This run uses the IHP SG13G2 PDK with a modified .lib file. The gates' delay, capacitance and power values were changed, so the results differ from those of the original IHP SG13G2. The other PDK files (.lef, .gds, wire RC) are unchanged.

==> config.mk <==
export PLATFORM = ihp-sg13g2
export DESIGN_NAME = alu_share_arbiter
export DESIGN_NICKNAME = d
export VERILOG_FILES = /design/src/rtl/alu_share_arbiter.sv
export SDC_FILE = /design/constraint.sdc
export NUM_CORES = 1
export LEC_CHECK = 0
export ABC_AREA = 1
export BUFFER_PORTS_ARGS = -buffer_cell sg13g2_buf_2
export CAP_MARGIN = 20
export CORE_ASPECT_RATIO = 1.75
export CORE_MARGIN = 22
export CORE_UTILIZATION = 54
export CTS_CLUSTER_SIZE = 7
export DETAILED_ROUTE_END_ITERATION = 6
export LIB_FILES = /design/modified/sg13g2_stdcell_typ_1p20V_25C.lib
export PLACE_DENSITY = 0.95
export SYNTH_ARGS = -nofsm -noshare
export SYNTH_HDL_FRONTEND = slang
export SYNTH_SLANG_ARGS = --single-unit
==> constraint.sdc <==
create_clock -name clk -period 2.04 [get_ports clk]
set_clock_uncertainty 0.05 [all_clocks]
set_input_delay 0.306 -clock clk [delete_from_list [all_inputs] [get_ports clk]]
set_output_delay 0.306 -clock clk [all_outputs]
set_load 0.1 [all_outputs]
==> src/rtl/alu_share_arbiter.sv <==
// Round-robin time-sharing of one registered ALU core between two requesters.
// Optional grant statistics are enabled by defining ALU_ARB_STATS_EN.
module alu_share_arbiter #(
   parameter int N       = 8,
   parameter int ALU_LAT = 1
) (
   input  logic         clk,
   input  logic         rst,
   input  logic         req0_valid,
   output logic         req0_ready,
   input  logic [N-1:0] req0_a,
   input  logic [N-1:0] req0_b,
   input  logic [3:0]   req0_s,
   input  logic         req1_valid,
   output logic         req1_ready,
   input  logic [N-1:0] req1_a,
   input  logic [N-1:0] req1_b,
   input  logic [3:0]   req1_s,
   output logic [N-1:0] alu_a,
   output logic [N-1:0] alu_b,
   output logic [3:0]   alu_s,
   input  logic [N-1:0] alu_f,
   input  logic [5:0]   alu_flags,
   output logic         resp_valid,
   input  logic         resp_ready,
   output logic         resp_id,
   output logic [N-1:0] resp_f,
   output logic [5:0]   resp_flags,
   output logic [1:0]   dbg_state
`ifdef ALU_ARB_STATS_EN
   ,
   output logic [15:0]  grant_cnt0,
   output logic [15:0]  grant_cnt1
`endif
);

   // Handshakes: a transfer happens on a rising edge where valid && ready are
   // both high. Requesters hold valid and operands stable until ready is seen;
   // the result stays on resp_* until resp_ready is seen with resp_valid.

   typedef enum logic [1:0] {
      IDLE  = 2'd0,
      ISSUE = 2'd1,
      DONE  = 2'd2
   } state_t;

   localparam logic [3:0] LAT4 = 4'(ALU_LAT);

   state_t     state;
   logic       last_grant;
   logic       cur_id;
   logic [3:0] cnt;
   logic       gnt0;
   logic       gnt1;

   // On contention the requester that did not win last time is served.
   always_comb begin
      gnt0 = 1'b0;
      gnt1 = 1'b0;
      if (state == IDLE) begin
         gnt0 = req0_valid && (!req1_valid || last_grant);
         gnt1 = req1_valid && (!req0_valid || !last_grant);
      end
   end

   assign req0_ready = gnt0;
   assign req1_ready = gnt1;
   assign dbg_state  = state;

   always_ff @(posedge clk) begin
      if (rst) begin
         state      <= IDLE;
         last_grant <= 1'b1;
         cur_id     <= 1'b0;
         cnt        <= 4'd0;
         alu_a      <= '0;
         alu_b      <= '0;
         alu_s      <= 4'd0;
         resp_valid <= 1'b0;
         resp_id    <= 1'b0;
         resp_f     <= '0;
         resp_flags <= 6'd0;
      end else begin
         case (state)
            IDLE: begin
               if (gnt0 || gnt1) begin
                  alu_a      <= gnt1 ? req1_a : req0_a;
                  alu_b      <= gnt1 ? req1_b : req0_b;
                  alu_s      <= gnt1 ? req1_s : req0_s;
                  cur_id     <= gnt1;
                  last_grant <= gnt1;
                  cnt        <= LAT4;
                  state      <= ISSUE;
               end
            end
            ISSUE: begin
               // cnt==0 means the core output has been valid for one full cycle.
               if (cnt == 4'd0) begin
                  resp_f     <= alu_f;
                  resp_flags <= alu_flags;
                  resp_id    <= cur_id;
                  resp_valid <= 1'b1;
                  state      <= DONE;
               end else begin
                  cnt <= cnt - 4'd1;
               end
            end
            DONE: begin
               if (resp_ready) begin
                  resp_valid <= 1'b0;
                  state      <= IDLE;
               end
            end
            default: state <= IDLE;
         endcase
      end
   end

`ifdef ALU_ARB_STATS_EN
   always_ff @(posedge clk) begin
      if (rst) begin
         grant_cnt0 <= 16'd0;
         grant_cnt1 <= 16'd0;
      end else begin
         if (gnt0 && grant_cnt0 != 16'hFFFF) grant_cnt0 <= grant_cnt0 + 16'd1;
         if (gnt1 && grant_cnt1 != 16'hFFFF) grant_cnt1 <= grant_cnt1 + 16'd1;
      end
   end
`endif

endmodule

==> ihp-sg13g2_excerpts/config.mk <==
# From ihp-sg13g2/config.mk (excerpt)
# The design's config.mk overrides what is set with ?=.
export DONT_USE_CELLS += \
sg13g2_lgcp_1 \
sg13g2_sighold \
sg13g2_slgcp_1 \
sg13g2_dfrbp_2
export IO_PLACER_V ?= Metal2
export IO_PLACER_H ?= Metal3
export MIN_ROUTING_LAYER    ?= Metal2
export MAX_ROUTING_LAYER    ?= Metal5
==> ihp-sg13g2_excerpts/tech.lef <==
# From ihp-sg13g2/lef/sg13g2_tech.lef (excerpt)
LAYER Metal1
  TYPE ROUTING ;
  DIRECTION HORIZONTAL ;
  PITCH 0.42 ;
  WIDTH 0.16 ;
END Metal1
LAYER Metal2
  TYPE ROUTING ;
  DIRECTION VERTICAL ;
  PITCH 0.48 ;
  WIDTH 0.20 ;
END Metal2
LAYER Metal3
  TYPE ROUTING ;
  DIRECTION HORIZONTAL ;
  PITCH 0.42 ;
  WIDTH 0.20 ;
END Metal3
LAYER Metal4
  TYPE ROUTING ;
  DIRECTION VERTICAL ;
  PITCH 0.48 ;
  WIDTH 0.20 ;
END Metal4
LAYER Metal5
  TYPE ROUTING ;
  DIRECTION HORIZONTAL ;
  PITCH 0.42 ;
  WIDTH 0.20 ;
END Metal5
# From ihp-sg13g2/lef/sg13g2_stdcell.lef (excerpt)
SITE CoreSite
  CLASS CORE ;
  SIZE 0.48 BY 3.78 ;
END CoreSite
==> ihp-sg13g2_excerpts/setRC.tcl <==
# From ihp-sg13g2/setRC.tcl (excerpt)
# kohm/um and pF/um, for estimates until the routed wires are extracted.
set_layer_rc -layer Metal2 -resistance 2.53519E-03 -capacitance 1.69121E-04
set_layer_rc -layer Metal3 -resistance 1.54329E-03 -capacitance 1.82832E-04
set_layer_rc -layer Metal4 -resistance 6.31424E-04 -capacitance 1.66454E-04
set_layer_rc -layer Metal5 -resistance 6.84051E-04 -capacitance 8.57431E-05
set_wire_rc -signal -resistance 2.07259E-03 -capacitance 1.73072E-04
set_wire_rc -clock -resistance 2.48603E-03 -capacitance 1.44812E-04
==> ihp-sg13g2_excerpts/modified/cells.lib <==
/* modified .lib: these are not the original PDK's values */
/* Excerpt of the modified library that the flow read. Cells: for some kinds of gate, the type with
   the most total area after synthesis of run 1. It also covers part of the worst setup path after
   layout of run 1. Some of that path's arcs have their delay table, with only the index points near
   the path's slews and loads. The other tables are samples, cut to their first index points. Other
   cells, attributes and tables are omitted. */
/* /design/modified/sg13g2_stdcell_typ_1p20V_25C.lib (modified) */
library (sg13g2_stdcell_typ_1p20V_25C) {
  delay_model : table_lookup;
  capacitive_load_unit (1,pf);
  leakage_power_unit : "1pW";
  time_unit : "1ns";
  voltage_unit : "1V";
  nom_voltage : 1.2;
  power_lut_template (POWER_7x7ds1) {
    variable_1 : input_transition_time;
    variable_2 : total_output_net_capacitance;
  }
  lu_table_template (TIMING_DELAY_7x7ds1) {
    variable_1 : input_net_transition;
    variable_2 : total_output_net_capacitance;
  }
  power_lut_template (passive_POWER_7x1ds1) {
    variable_1 : input_transition_time;
  }
  cell (sg13g2_a21oi_1) {
    area : 9.072;
    cell_leakage_power : 250.705;
    pin (Y) {
      direction : "output";
      function : "!((A1*A2)+B1)";
      timing () {
        related_pin : "A1";
        timing_sense : negative_unate;
        timing_type : combinational;
        cell_rise (TIMING_DELAY_7x7ds1) {
          index_1 ("0.0186, 0.0966");
          index_2 ("0.001, 0.0234");
          values ( \
            "0.0703653, 0.268054", \
            "0.108972, 0.316743" \
          );
        }
      }
    }
    pin (A1) {
      direction : "input";
      capacitance : 0.00340573;
    }
    pin (A2) {
      direction : "input";
      capacitance : 0.00344592;
    }
    pin (B1) {
      direction : "input";
      capacitance : 0.00325247;
    }
  }
  cell (sg13g2_buf_1) {
    area : 7.2576;
    cell_leakage_power : 152.237;
    pin (X) {
      direction : "output";
      function : "A";
      timing () {
        related_pin : "A";
        timing_sense : positive_unate;
        timing_type : combinational;
        cell_rise (TIMING_DELAY_7x7ds1) {
          index_1 ("0.0966, 0.174, 0.3294, 0.6408");
          index_2 ("0.0234, 0.039");
          values ( \
            "0.155197, 0.20059", \
            "0.17761, 0.222917", \
            "0.210812, 0.256033", \
            "0.258968, 0.303802" \
          );
        }
      }
    }
    pin (A) {
      direction : "input";
      capacitance : 0.00185598;
    }
  }
  cell (sg13g2_buf_4) {
    area : 14.5152;
    pin (X) {
      direction : "output";
      function : "A";
      timing () {
        related_pin : "A";
        timing_sense : positive_unate;
        timing_type : combinational;
        cell_rise (TIMING_DELAY_7x7ds1) {
          index_1 ("0.0966, 0.174");
          index_2 ("0.0936, 0.156");
          values ( \
            "0.196928, 0.242473", \
            "0.230187, 0.275556" \
          );
        }
      }
    }
    pin (A) {
      direction : "input";
      capacitance : 0.00303576;
    }
  }
  cell (sg13g2_dfrbpq_1) {
    area : 48.9888;
    cell_leakage_power : 791.3;
    pin (Q) {
      direction : "output";
      function : "IQ";
    }
    pin (CLK) {
      direction : "input";
      capacitance : 0.00288047;
      internal_power () {
        rise_power (passive_POWER_7x1ds1) {
          index_1 ("0.0186, 0.0966, 0.174");
          values ( \
            "0.0117096, 0.0113001, 0.0113281" \
          );
        }
      }
    }
    pin (D) {
      direction : "input";
      capacitance : 0.0014764;
    }
    pin (RESET_B) {
      direction : "input";
      capacitance : 0.00529013;
    }
    ff (IQ,IQN) {
      clear : "RESET_B'";
      clocked_on : "CLK";
      next_state : "D";
    }
  }
  cell (sg13g2_dfrbpq_2) {
    area : 50.8032;
    pin (Q) {
      direction : "output";
      function : "IQ";
      timing () {
        related_pin : "CLK";
        timing_sense : non_unate;
        timing_type : rising_edge;
        cell_fall (TIMING_DELAY_7x7ds1) {
          index_1 ("0.0186, 0.0966");
          index_2 ("0.001, 0.0468, 0.078");
          values ( \
            "0.25353, 0.348337, 0.401627", \
            "0.310647, 0.405344, 0.458692" \
          );
        }
      }
    }
    pin (CLK) {
      direction : "input";
      capacitance : 0.00289022;
    }
    pin (D) {
      direction : "input";
      capacitance : 0.00148021;
    }
    pin (RESET_B) {
      direction : "input";
      capacitance : 0.00533595;
    }
    ff (IQ,IQN) {
      clear : "RESET_B'";
      clocked_on : "CLK";
      next_state : "D";
    }
  }
  cell (sg13g2_inv_1) {
    area : 5.4432;
    cell_leakage_power : 155.618;
    pin (Y) {
      direction : "output";
      function : "!(A)";
      timing () {
        related_pin : "A";
        timing_sense : negative_unate;
        timing_type : combinational;
        cell_rise (TIMING_DELAY_7x7ds1) {
          index_1 ("0.0186, 0.0966, 0.174");
          index_2 ("0.001, 0.0234");
          values ( \
            "0.0322866, 0.133288", \
            "0.0625384, 0.199985", \
            "0.0776511, 0.252817" \
          );
        }
      }
    }
    pin (A) {
      direction : "input";
      capacitance : 0.00344094;
    }
  }
  cell (sg13g2_nand2_1) {
    area : 7.2576;
    cell_leakage_power : 112.931;
    pin (Y) {
      direction : "output";
      function : "!(A*B)";
    }
    pin (A) {
      direction : "input";
      capacitance : 0.00277049;
    }
    pin (B) {
      direction : "input";
      capacitance : 0.002859;
    }
  }
  cell (sg13g2_nand2_2) {
    area : 10.8864;
    pin (Y) {
      direction : "output";
      function : "!(A*B)";
      timing () {
        related_pin : "A";
        timing_sense : negative_unate;
        timing_type : combinational;
        cell_fall (TIMING_DELAY_7x7ds1) {
          index_1 ("0.0186, 0.0966, 0.174");
          index_2 ("0.001, 0.0468");
          values ( \
            "0.038585, 0.178597", \
            "0.0676432, 0.23614", \
            "0.0840386, 0.286122" \
          );
        }
      }
    }
    pin (A) {
      direction : "input";
      capacitance : 0.00536796;
    }
    pin (B) {
      direction : "input";
      capacitance : 0.0054846;
    }
  }
  cell (sg13g2_nor2_1) {
    area : 7.2576;
    cell_leakage_power : 185.749;
    pin (Y) {
      direction : "output";
      function : "!(A+B)";
      internal_power () {
        related_pin : "B";
        rise_power (POWER_7x7ds1) {
          index_1 ("0.0186, 0.0966");
          index_2 ("0.001, 0.0234");
          values ( \
            "0.00347819, 0.00412875", \
            "0.0033483, 0.00373434" \
          );
        }
      }
    }
    pin (A) {
      direction : "input";
      capacitance : 0.00361841;
    }
    pin (B) {
      direction : "input";
      capacitance : 0.00347368;
    }
  }
  cell (sg13g2_nor2_2) {
    area : 10.8864;
    pin (Y) {
      direction : "output";
      function : "!(A+B)";
      timing () {
        related_pin : "A";
        timing_sense : negative_unate;
        timing_type : combinational;
        cell_rise (TIMING_DELAY_7x7ds1) {
          index_1 ("0.174, 0.3294, 0.6408");
          index_2 ("0.039, 0.0648");
          values ( \
            "0.224245, 0.306206", \
            "0.272489, 0.361679", \
            "0.347887, 0.453887" \
          );
        }
      }
    }
    pin (A) {
      direction : "input";
      capacitance : 0.00690595;
    }
    pin (B) {
      direction : "input";
      capacitance : 0.00666914;
    }
  }
  cell (sg13g2_o21ai_1) {
    area : 9.072;
    cell_leakage_power : 203.89;
    pin (Y) {
      direction : "output";
      function : "!((A1+A2)*B1)";
      timing () {
        related_pin : "A1";
        timing_sense : negative_unate;
        timing_type : combinational;
        cell_rise (TIMING_DELAY_7x7ds1) {
          index_1 ("0.0186, 0.0966");
          index_2 ("0.001, 0.0234");
          values ( \
            "0.0748625, 0.250462", \
            "0.10679, 0.286756" \
          );
        }
      }
      internal_power () {
        related_pin : "B1";
        rise_power (POWER_7x7ds1) {
          index_1 ("0.0186, 0.0966, 0.174");
          index_2 ("0.001, 0.0234");
          values ( \
            "0.00281361, 0.00366683", \
            "0.00255881, 0.0032747", \
            "0.00280515, 0.00303438" \
          );
        }
      }
    }
    pin (A1) {
      direction : "input";
      capacitance : 0.0028321;
    }
    pin (A2) {
      direction : "input";
      capacitance : 0.0028061;
    }
    pin (B1) {
      direction : "input";
      capacitance : 0.00269609;
    }
  }
  cell (sg13g2_tiehi) {
    area : 7.2576;
    cell_leakage_power : 69.0987;
    pin (L_HI) {
      direction : "output";
      function : "1";
    }
  }
}
(results with the modified .lib)
Use of the excerpt's cells after synthesis of run 1
cells by type
  cell type                     number  total area (µm²)
  dfrbpq_1                      44      2,155.5
  nor2_1                        49      355.6
  o21ai_1                       21      190.5
  nand2_1                       25      181.4
  a21oi_1                       18      163.3
  inv_1                         21      114.3
  nor2_2                        6       65.3
  buf_1                         8       58.1
  buf_4                         3       43.5
  nand2_2                       2       21.8
  tiehi                         1       7.3
  types not in the excerpt (8)  79      858.2
  all cells                     277     4,214.9

Worst setup path after layout of run 1, arc by arc
Loads are pin plus wire capacitance. Wire resistance can move a delay away from a plain table lookup.

launch
  kind = register to output
  clock arrival at the launching flip-flop = 0.2323 ns

arc by arc
  cell type  timing arc  edges         wire delay to the input (ns)  input transition (ns)  fanout  load (pF)  arc delay (ns)  arrival at the output (ns)
  dfrbpq_2   CLK to Q    rise to fall  0.0000                        0.0492                 5       0.0314     0.3385          0.5708
  nor2_2     B to Y      fall to rise  0.0006                        0.0921                 2       0.0143     0.1052          0.6766
  nand2_2    A to Y      rise to fall  0.0002                        0.0900                 8       0.0372     0.1961          0.8729
  nor2_2     A to Y      fall to rise  0.0001                        0.1787                 8       0.0416     0.2337          1.1068
  buf_1      A to X      rise to rise  0.0004                        0.2057                 7       0.0347     0.2168          1.3240
  buf_4      A to X      rise to rise  0.0005                        0.1535                 1       0.1122     0.2314          1.5559

end of the path
  data arrival time = 1.5616 ns
  data required time = 1.6840 ns
  setup slack = 0.1224 ns

(results with the modified .lib)
==> reports/qor_table.md, run 1 <==
| Metric | Value |
| --- | --- |
| Result of the run | completed |
| Highest-delay cell along the critical path | dfrbpq_2 |
| Critical Setup Path Class | flop to output port |
| Weighted congestion at the end of routability-driven global placement | 0.5621 |
| Max-fanout violation count | 0 |
| Largest net degree at the start of global routing | 9 |
| Tap cells | 0 |
| Most used cells in the layout excluding fill and tap cells | buf_2, nor2_1, tiehi, dfrbpq_1 |
| P per Cell Area | 531.3 nW/um^2 |
| Launching instance or port of the critical path | dbg_state[1] |
| Worst endpoint data arrival time | 1.56 ns |
| Antenna cells | 0 |
| Synthesized flop and latch total | 44 |
| Layout area overhead | 33.84% |
| Violation count after the first detailed-routing iteration | 151 |
| Synth cell types | 19 |
| Final hold slack | 0.2304 ns |
| Global-route wire length before repair | 15.00 mm |
| Number of antenna violations at the first check in global routing | 0 |
| Final Worst Setup Slack | 0.1224 ns |
| Launch instance of the worst min-delay path | rst |
| Layout cell share with drive strength beyond 1 | 33.56% |
| Max incr delay on CP | 0.34 ns |
| CTS sink cnt | 44 |
| DP HPWL | 8.291 mm |
| Power Internal | 1.993 mW |
| Total CTS buffers | 9 |
| Util after Layout | 75.10% |
| Critical path fanouts, max | 8 |
| Cell row count | 30 |
| Cells traversed along the worst timing path | nor2_2 -> nand2_2 -> nor2_2 -> buf_1 -> buf_4 |
| Highest Clock Rate | 521.5 MHz |
| Count of input and output buffers | 98 |
| Setup repair after global routing missed its margin | false |
| Final period util | 94.00% |
| Core outline area | 7512 um^2 |
| Grt total ovfl | 0 |
| Detailed-route via count | 2238 |
| Number of global-route vias before repair | 2143 |
| Final setup violation count | 0 |
| Detailed-route wire length per cell | 22.87 um |
| Part of the total power dissipated in the clock network | 14.6% |
| Total negative setup slack | 0 ns |
| Minimum clock period after layout | 1.918 ns |
| Cell Area, Synth | 4215 um^2 |
| Width of the die | 110.8 um |
| Post-detailed-route via-to-cell ratio | 5.110 |
| Number of routed nets with antenna violations | 0 |
| Fin area | 5641 um^2 |
| Type of destination of the critical path | output port |
| Maximum vdd ir drop | 6.671 mV |
| First-pass iteration count of the detailed router | 4 |
| Worst hold-check path type | primary input to flop |
| RR Startpoint | dbg_state[1] |
| Clock Tree Buf Depth | 2 |
| Die H | 160.9 um |
| Reported net switching power | 1.004 mW |
| Final Max Tran Viols | 0 |
| Clock latency reported for the late side of the worst-skew pair | 0.23 ns |
| Instance area at placement | 5432 um^2 |
| Critical Path RT | 1.68 ns |
| Seq pwr share | 49.8% |
| Worst setup timing slack at the placement stage | 0.2157 ns |
| Dominant cell type by count on the critical path | nor2_2 |
| Fill cells | 356 |
| Mapped Avg Cell Area | 15.22 um^2 |
| Initial cell density of the core | 56.11% |
| Num ports | 99 |
| Count of mapped cells out of synthesis | 277 |
| Total Routing Usage GR | 8.061% |
| Number of hold violations in the final report | 0 |
| Total length of routed wires | 10.02 mm |
| Switching power share of the total | 33.49% |
| Logic pwr share | 35.6% |
| DRC violation count after routing | 0 |
| CP startpoint kind | flop |
| Sequential cell area fraction in the yosys report | 51.14% |
| Yosys warnings | 1 |
| Slew margin rel. | 90.55% |
| Max-cap violation count | 0 |
| Buffer cell driving the clock tree root | buf_4 |
| Floorplan die area | 17820 um^2 |
| Net total in the final layout | 493 |
| Number of hold buffers added after CTS | 0 |
| Reg clk slew, reported paths | 0.05 ns |
| Setup bufs post-CTS | 0 |
| Actual slew at the worst max-slew pin | 0.2371 ns |
| Commonest non-fill, non-tap cell in the layout | buf_2 |
| Leakage component of the power | 211.0 nW |
| TritonCTS clock tree | done |
| Number of H-tree branching levels | 3 |
synthesized netlist by cell type, drive strengths merged:
library cell  number  share of area (%)
tiehi              1               0.17
o21ai             21                4.5
nand2             27                4.8
nand3              2               0.43
nor2              55                 10
a21oi             18                3.9
buf               17                3.7
inv               23                3.1
nand3b             1               0.30
nor2b             26                5.7
dfrbpq            44                 51
nor3              42                 12
critical path: cells and delay by family (launching register included):
| family | cells | cell delay (ns) |
|---|---|---|
| buf+inv | 2 | 0.45 |
| flops | 1 | 0.34 |
| simple gates | 3 | 0.54 |
through the flow:
step / std cells / total power, mW
detailed placement: 423 / 2.571
global route: 438 / 3.109
floorplan: 320 / 2.354
CTS: 438 / 3.004
finish: 438 / 2.997
global placement: 423 / 2.547
power by group through the flow:
stage / registers (mW) / clock network [mW] / logic, mW
6_report: 1.49 / 0.436 / 1.07
4_1_cts: 1.49 / 0.444 / 1.07
3_3_place_gp: 1.50 / 0 / 1.04
3_5_place_dp: 1.51 / 0 / 1.06
5_1_grt: 1.50 / 0.476 / 1.13
2_1_floorplan: 1.92 / 0 / 0.435
timing repair:
| action | in CTS | in global routing |
|---|---|---|
| gates resized for setup | 0 | 1 |
| endpoints found under the hold margin | 0 | 0 |
| setup endpoints to repair | 0 | 2 |
kinds of logic after synthesis:
family | share of synthesized area, %
simple gates | 33.53
flops | 51.14
buf+inv | 6.759
compound gates | 8.394
other cells | 0.1722
metal layers:
layer | GRT usage (%) | wire, um | vias up
Metal5 | 0 | 0 | -
Metal4 | 0.4882 | 426 | 0
Metal3 | 10.64 | 3974 | 65
Metal2 | 22.76 | 5616 | 977
Metal1 | - | - | 1196
path summary, 6_finish.rpt:
check,endpoint,slack [ns],cells past startpoint
worst max-delay path,req1_ready,0.12,5
worst min-delay path,dbg_state[0],0.23,2
worst max register to register,alu_a[4],0.18,9
worst min register to register,resp_f[5],0.44,2
area by class of cell:
type	count	area, um^2	share of cell area, %
multi-input combinational	192	1771	31.39
timing repair buffer	120	1060	18.78
tie	44	319.3	5.661
clock buffer	15	203.2	3.602
sequential	44	2159	38.28
inverter	23	128.8	2.284
flip-flops by register name (all words and copies together), names as in the netlist:
name / flops
alu_a: 8
alu_b: 8
resp_f: 8
resp_flags: 6
alu_s: 4
cnt: 4
dbg_state: 2
cur_id: 1
last_grant: 1
resp_id: 1
resp_valid: 1
Note: power is estimated with default switching activity, not from simulation.
==> run 2, diff against run 1 <==
CELL_PAD_IN_SITES_DETAIL_PLACEMENT = 1   (was default)
CELL_PAD_IN_SITES_GLOBAL_PLACEMENT = 1   (was default)
CORE_UTILIZATION = 41   (was 54)
GPL_TIMING_DRIVEN = 0   (was default)
(results with the modified .lib)
==> run 2 against run 1 <==
Compared with the run above:
- sequential power is essentially flat
- register-to-register slack gained 0.17 ns
- clock power shrank 1%
- first-iteration DRC count shrank 42%
- combinational power grew 4%
- global-route usage shrank 0.29 points
- core utilization shrank 18 points
- power grew 1.3%
- flip-flop and latch count is the same
- largest cell class unchanged
- cell count grew 2.3%
==> reports/qor_table.md, run 2 (synthesis gave the netlist of run 1 again) <==
| Metric | Value | vs previous |
| --- | --- | --- |
| Total Routing Usage GR | 7.775% | -0.29 points |
| Detailed-route via count | 2282 | +2.0% |
| Number of hold violations in the final report | 0 | unchanged |
| Result of the run | completed |  |
| Cell row count | 35 | +17% |
| CP startpoint kind | flop |  |
| Core outline area | 10100 um^2 | +34% |
| Delay-heaviest family, CP | buffers and inverters |  |
| Number of antenna violations at the first check in global routing | 0 | unchanged |
| Overall power after layout | 3.036 mW | +1.3% |
| CTS sink cnt | 44 | unchanged |
| Critical Setup Path Class | flop to output port |  |
| Buffer cell driving the clock tree root | buf_4 |  |
| Worst hold-check path type | primary input to flop |  |
| Die H | 178.1 um | +11% |
| Layout area overhead | 36.03% |  |
| Slew margin rel. | 87.13% | -3.4 points |
| Critical path fanouts, max | 8 | unchanged |
| TritonCTS clock tree | done |  |
| Instance area at placement | 5545 um^2 | +2.1% |
| Buffers and inverters on the worst path | 3 | +1 |
| Fin area | 5734 um^2 | +1.6% |
| Num ports | 99 | unchanged |
| Number of H-tree branching levels | 3 | unchanged |
| Antenna cells | 0 | unchanged |
| Leakage component of the power | 333.6 nW | +58% |
| Final hold slack | 0.2041 ns | -0.02633 ns |
| Total negative setup slack | 0 ns | unchanged |
| Final Max Tran Viols | 0 | unchanged |
| DP HPWL | 9.638 mm | +16% |
| Setup bufs post-CTS | 0 | unchanged |
| Commonest non-fill, non-tap cell in the layout | buf_2 |  |
| Minimum clock period after layout | 1.899 ns | -0.01819 ns |
| RR Startpoint | dbg_state[1] |  |
| Registers with the most flip-flops | alu_a (8), alu_b (8), resp_f (8) |  |
| Metal3 capacity usage during global routing | 9.580% | -1.1 points |
| Number of hold buffers added after CTS | 0 | unchanged |
| Launching instance or port of the critical path | dbg_state[1] |  |
| Net total in the final layout | 505 | +2.4% |
| Clock Tree Buf Depth | 2 | unchanged |
| Type of destination of the critical path | output port |  |
| Global-route wire length before repair | 17.52 mm | +17% |
| Metal2 capacity usage during global routing | 23.07% | +0.31 points |
| First-pass iteration count of the detailed router | 4 | unchanged |
| Total length of routed wires | 11.55 mm | +15% |
| Grt peak-use layer | Metal2 |  |
| Largest net degree at the start of global routing | 9 | unchanged |
| Highest Clock Rate | 526.5 MHz | +0.96% |
| P per Cell Area | 529.5 nW/um^2 | -0.35% |
| Tap cells | 0 | unchanged |
| Detailed-route wire length per cell | 25.78 um | +13% |
| Maximum vdd ir drop | 7.354 mV | +10% |
| Violation count after the first detailed-routing iteration | 87 | -42% |
| DRC violation count after routing | 0 | unchanged |
| Total CTS buffers | 9 | unchanged |
| Highest-delay cell along the critical path | dfrbpq_2 |  |
| Max-fanout violation count | 0 | unchanged |
| Count of input and output buffers | 97 | -1.0% |
| Max incr delay on CP | 0.33 ns | about the same |
| Launch instance of the worst min-delay path | rst |  |
| Clock latency reported for the late side of the worst-skew pair | 0.24 ns | about the same |
| Reg clk slew, reported paths | 0.05 ns | about the same |
| Width of the die | 120.6 um | +8.9% |
| Number of global-route vias before repair | 2371 | +11% |
| Grt total ovfl | 0 | unchanged |
| Number of routed nets with antenna violations | 0 | unchanged |
| Layout cell share with drive strength beyond 1 | 33.93% | +0.37 points |
| Max-cap violation count | 0 | unchanged |
| Post-cts gate resize count | 0 | unchanged |
| Final setup violation count | 0 | unchanged |
| Critical Path RT | 1.68 ns | about the same |
| Actual slew at the worst max-slew pin | 0.3228 ns | +0.08573 ns |
| Final period util | 93.11% | -0.89 points |
| Post-detailed-route via-to-cell ratio | 5.094 | -0.31% |
| Most used cells in the layout excluding fill and tap cells | buf_2, nor2_1, tiehi, dfrbpq_1, buf_1 |  |
| Worst endpoint data arrival time | 1.54 ns | -0.02 ns |
| Cells traversed along the worst timing path | nor2_2 -> nand2_2 -> nor2_2 -> buf_2 -> buf_1 -> buf_2 |  |
| Floorplan die area | 21490 um^2 | +21% |
| GRT Metal4 Usage | 0.1562% | -0.33 points |
| Setup repair after global routing missed its margin | false |  |
| Initial cell density of the core | 41.74% | -14 points |
| Weighted congestion at the end of routability-driven global placement | 0.5518 | -1.8% |
-- run 2: worst reg2reg max path: stages, from the launching register on --
cell	delay, ns
dfrbpq_2	0.33
nor2_2	0.09
nand2_2	0.11
nor2_2	0.16
nor2_2	0.13
buf_4	0.11
buf_1	0.22
nor3_2	0.15
nor2b_1	0.07
nor2_1	0.07
-- run 2: final cells by class --
type	instances	area [um^2]
fill	759	4364
tie	44	319.3
buffer	17	156.0
inverter	23	128.8
multi-input combinational	192	1771
clock buffer	13	188.7
sequential	44	2159
timing repair buffer	115	1011
-- run 2: stage by stage --
stage                     utilization, %  setup slack [ns]  instances
after floorplan                        -            0.1523        320
after global placement             53.62            0.5514        417
after detailed placement           54.91            0.3587        435
after CTS                          56.78            0.1257        448
after global routing               56.78           0.01904        448
final                              56.78            0.1406        448
-- run 2: worst paths after layout --
path         slack [ns]         end  cells past startpoint
max                0.14  req1_ready                      6
min                0.20    alu_s[2]                      2
max reg2reg        0.35    alu_a[4]                      9
min reg2reg        0.44   resp_f[5]                      2
-- run 2: power by group --
part           internal (mW)  switching [mW]  total, mW
clock network          0.230           0.201      0.431
logic                  0.335           0.779       1.11
registers               1.44          0.0534       1.49
total                   2.00            1.03       3.04
-- run 2: layer usage --
metal | wire length [um] | up-vias
Metal1 | - | 1221
Metal2 | 7019 | 1025
Metal3 | 4221 | 36
Metal4 | 306 | 0
Metal5 | 0 | -
==> run 3, diff against run 2 <==
CELL_PAD_IN_SITES_DETAIL_PLACEMENT = default   (was 1)
CELL_PAD_IN_SITES_GLOBAL_PLACEMENT = default   (was 1)
CORE_UTILIZATION = 54   (was 41)
CTS_CLUSTER_DIAMETER = 100   (was default)
SKIP_CTS_REPAIR_TIMING = 1   (was default)
(results with the modified .lib)
==> run 3 against run 2 <==
Compared with the run above:
- die area down 17%
- sequential power about the same
- highest routed layer unchanged
- critical path type unchanged
- core utilization up 20 points
==> reports/qor_table.md, run 3 (synthesis gave the netlist of run 1 again) <==
| Metric | Value | vs previous |
| --- | --- | --- |
| Layout cell share with drive strength beyond 1 | 33.78% | -0.15 points |
| Die H | 160.9 um | -9.7% |
| Overall power after layout | 3.039 mW | +0.11% |
| Util after Layout | 76.52% | +20 points |
| Detailed-route via count | 2368 | +3.8% |
| Commonest non-fill, non-tap cell in the layout | buf_2 |  |
| Final Max Tran Viols | 0 | unchanged |
| Number of global-route vias before repair | 2323 | -2.0% |
| Initial cell density of the core | 56.11% | +14 points |
| DP HPWL | 8.975 mm | -6.9% |
| Clock latency reported for the late side of the worst-skew pair | 0.23 ns | about the same |
| Floorplan die area | 17820 um^2 | -17% |
| Total negative setup slack | 0 ns | unchanged |
| Launch instance of the worst min-delay path | rst |  |
| Highest Clock Rate | 528.2 MHz | +0.32% |
| Grt peak-use layer | Metal2 |  |
| Total length of routed wires | 10.66 mm | -7.7% |
| CP startpoint kind | flop |  |
| Worst reg2reg setup slack | 0.40 ns | +0.05 ns |
| Metal2 capacity usage during global routing | 25.36% | +2.3 points |
| Setup repair after global routing missed its margin | false |  |
| Num ports | 99 | unchanged |
| Total CTS buffers | 9 | unchanged |
| Final hold slack | 0.2053 ns | +0.001256 ns |
| Metal4 WL | 422 um | +38% |
| Number of routed nets with antenna violations | 0 | unchanged |
| Cell row count | 30 | -14% |
| Post-detailed-route via-to-cell ratio | 5.262 | +3.3% |
| Critical path fanouts, max | 8 | unchanged |
| Number of antenna violations at the first check in global routing | 0 | unchanged |
| GRT Metal4 Usage | 0.1085% | -0.048 points |
| Violation count after the first detailed-routing iteration | 122 | +40% |
| Max-cap violation count | 0 | unchanged |
| Final setup violation count | 0 | unchanged |
| Final period util | 92.81% | -0.30 points |
| RR Startpoint | dbg_state[1] |  |
| Detailed-route wire length per cell | 23.68 um | -8.1% |
| DRC violation count after routing | 0 | unchanged |
| Leakage component of the power | 206.8 nW | -38% |
| Count of input and output buffers | 97 | unchanged |
| Critical Setup Path Class | flop to output port |  |
| Clock Tree Buf Depth | 2 | unchanged |
| Worst hold-check path type | primary input to flop |  |
| Metal2 wire length | 6.157 mm | -12% |
| Actual slew at the worst max-slew pin | 0.3080 ns | -0.01477 ns |
| Minimum clock period after layout | 1.893 ns | -0.006032 ns |
| TritonCTS clock tree | done |  |
| Fin area | 5748 um^2 | +0.25% |
| Largest net degree at the start of global routing | 9 | unchanged |
| Registers with the most flip-flops | alu_a (8), alu_b (8), resp_f (8) |  |
| Buffer cell driving the clock tree root | buf_4 |  |
| Slew margin rel. | 87.72% | +0.59 points |
| Width of the die | 110.8 um | -8.2% |
| Max-fanout violation count | 0 | unchanged |
| P per Cell Area | 528.7 nW/um^2 | -0.14% |
| Net total in the final layout | 505 | unchanged |
| Result of the run | completed |  |
| Total Routing Usage GR | 8.679% | +0.90 points |
| CTS sink cnt | 44 | unchanged |
| Launching instance or port of the critical path | dbg_state[1] |  |
| Weighted congestion at the end of routability-driven global placement | 0.5725 | +3.8% |
| Layout area overhead | 36.38% |  |
| Tap cells | 0 | unchanged |
| Metal3 capacity usage during global routing | 11.13% | +1.5 points |
| Maximum vdd ir drop | 5.864 mV | -20% |
| Reg clk slew, reported paths | 0.05 ns | about the same |
| Metal3 layer wire length in the routed design | 4.078 mm | -3.4% |
| Global-route wire length before repair | 16.24 mm | -7.3% |
| Type of destination of the critical path | output port |  |
| Number of hold violations in the final report | 0 | unchanged |
| Most used cells in the layout excluding fill and tap cells | buf_2, nor2_1, tiehi, dfrbpq_1, buf_1 |  |
| First-pass iteration count of the detailed router | 4 | unchanged |
| Antenna cells | 0 | unchanged |
| Instance area at placement | 5545 um^2 | unchanged |
| Worst endpoint data arrival time | 1.54 ns | about the same |
| Core outline area | 7512 um^2 | -26% |
| Number of H-tree branching levels | 3 | unchanged |
| Critical Path RT | 1.68 ns | about the same |
| Grt total ovfl | 0 | unchanged |
==> run 3: where the power goes <==
group | internal [mW] | switching [mW] | total, mW
Clock | 0.241 | 0.203 | 0.444
Sequential | 1.44 | 0.0521 | 1.49
Combinational | 0.335 | 0.771 | 1.11
Total | 2.01 | 1.03 | 3.04
==> run 3: routing by layer <==
layer,part of all wire (%),vias up
Metal2,58,1078
Metal5,0,-
Metal1,-,1224
Metal3,38,66
Metal4,4.0,0
==> run 3: layout make-up <==
cell class              count  area [um^2]
plain buffers              17        156.0
tie cells                  44        319.3
clock buffers              15        203.2
multi-input cells         192         1771
flip-flops and latches     44         2159
inverters                  23        128.8
fillers                   352         1764
repair buffers            115         1011
==> run 3: path summary, 6_finish.rpt <==
path / cells past startpoint / endpoint
setup / recovery: 6 / req1_ready
hold / removal: 2 / alu_s[2]
setup reg to reg: 9 / alu_s[3]
hold reg to reg: 2 / resp_f[2]
==> run 3: through the flow <==
stage                     cells  setup slack (ns)
final                       450            0.1467
after global routing        450           0.04765
after CTS                   450            0.1421
after detailed placement    435            0.3775
after global placement      417            0.5922
after floorplan             320            0.1523
==> run 3: critical path, stage by stage, from the launching register on <==
cell,delay [ns]
dfrbpq_2,0.33
nor2_2,0.09
nand2_2,0.11
nor2_2,0.16
buf_2,0.14
buf_1,0.18
buf_2,0.28
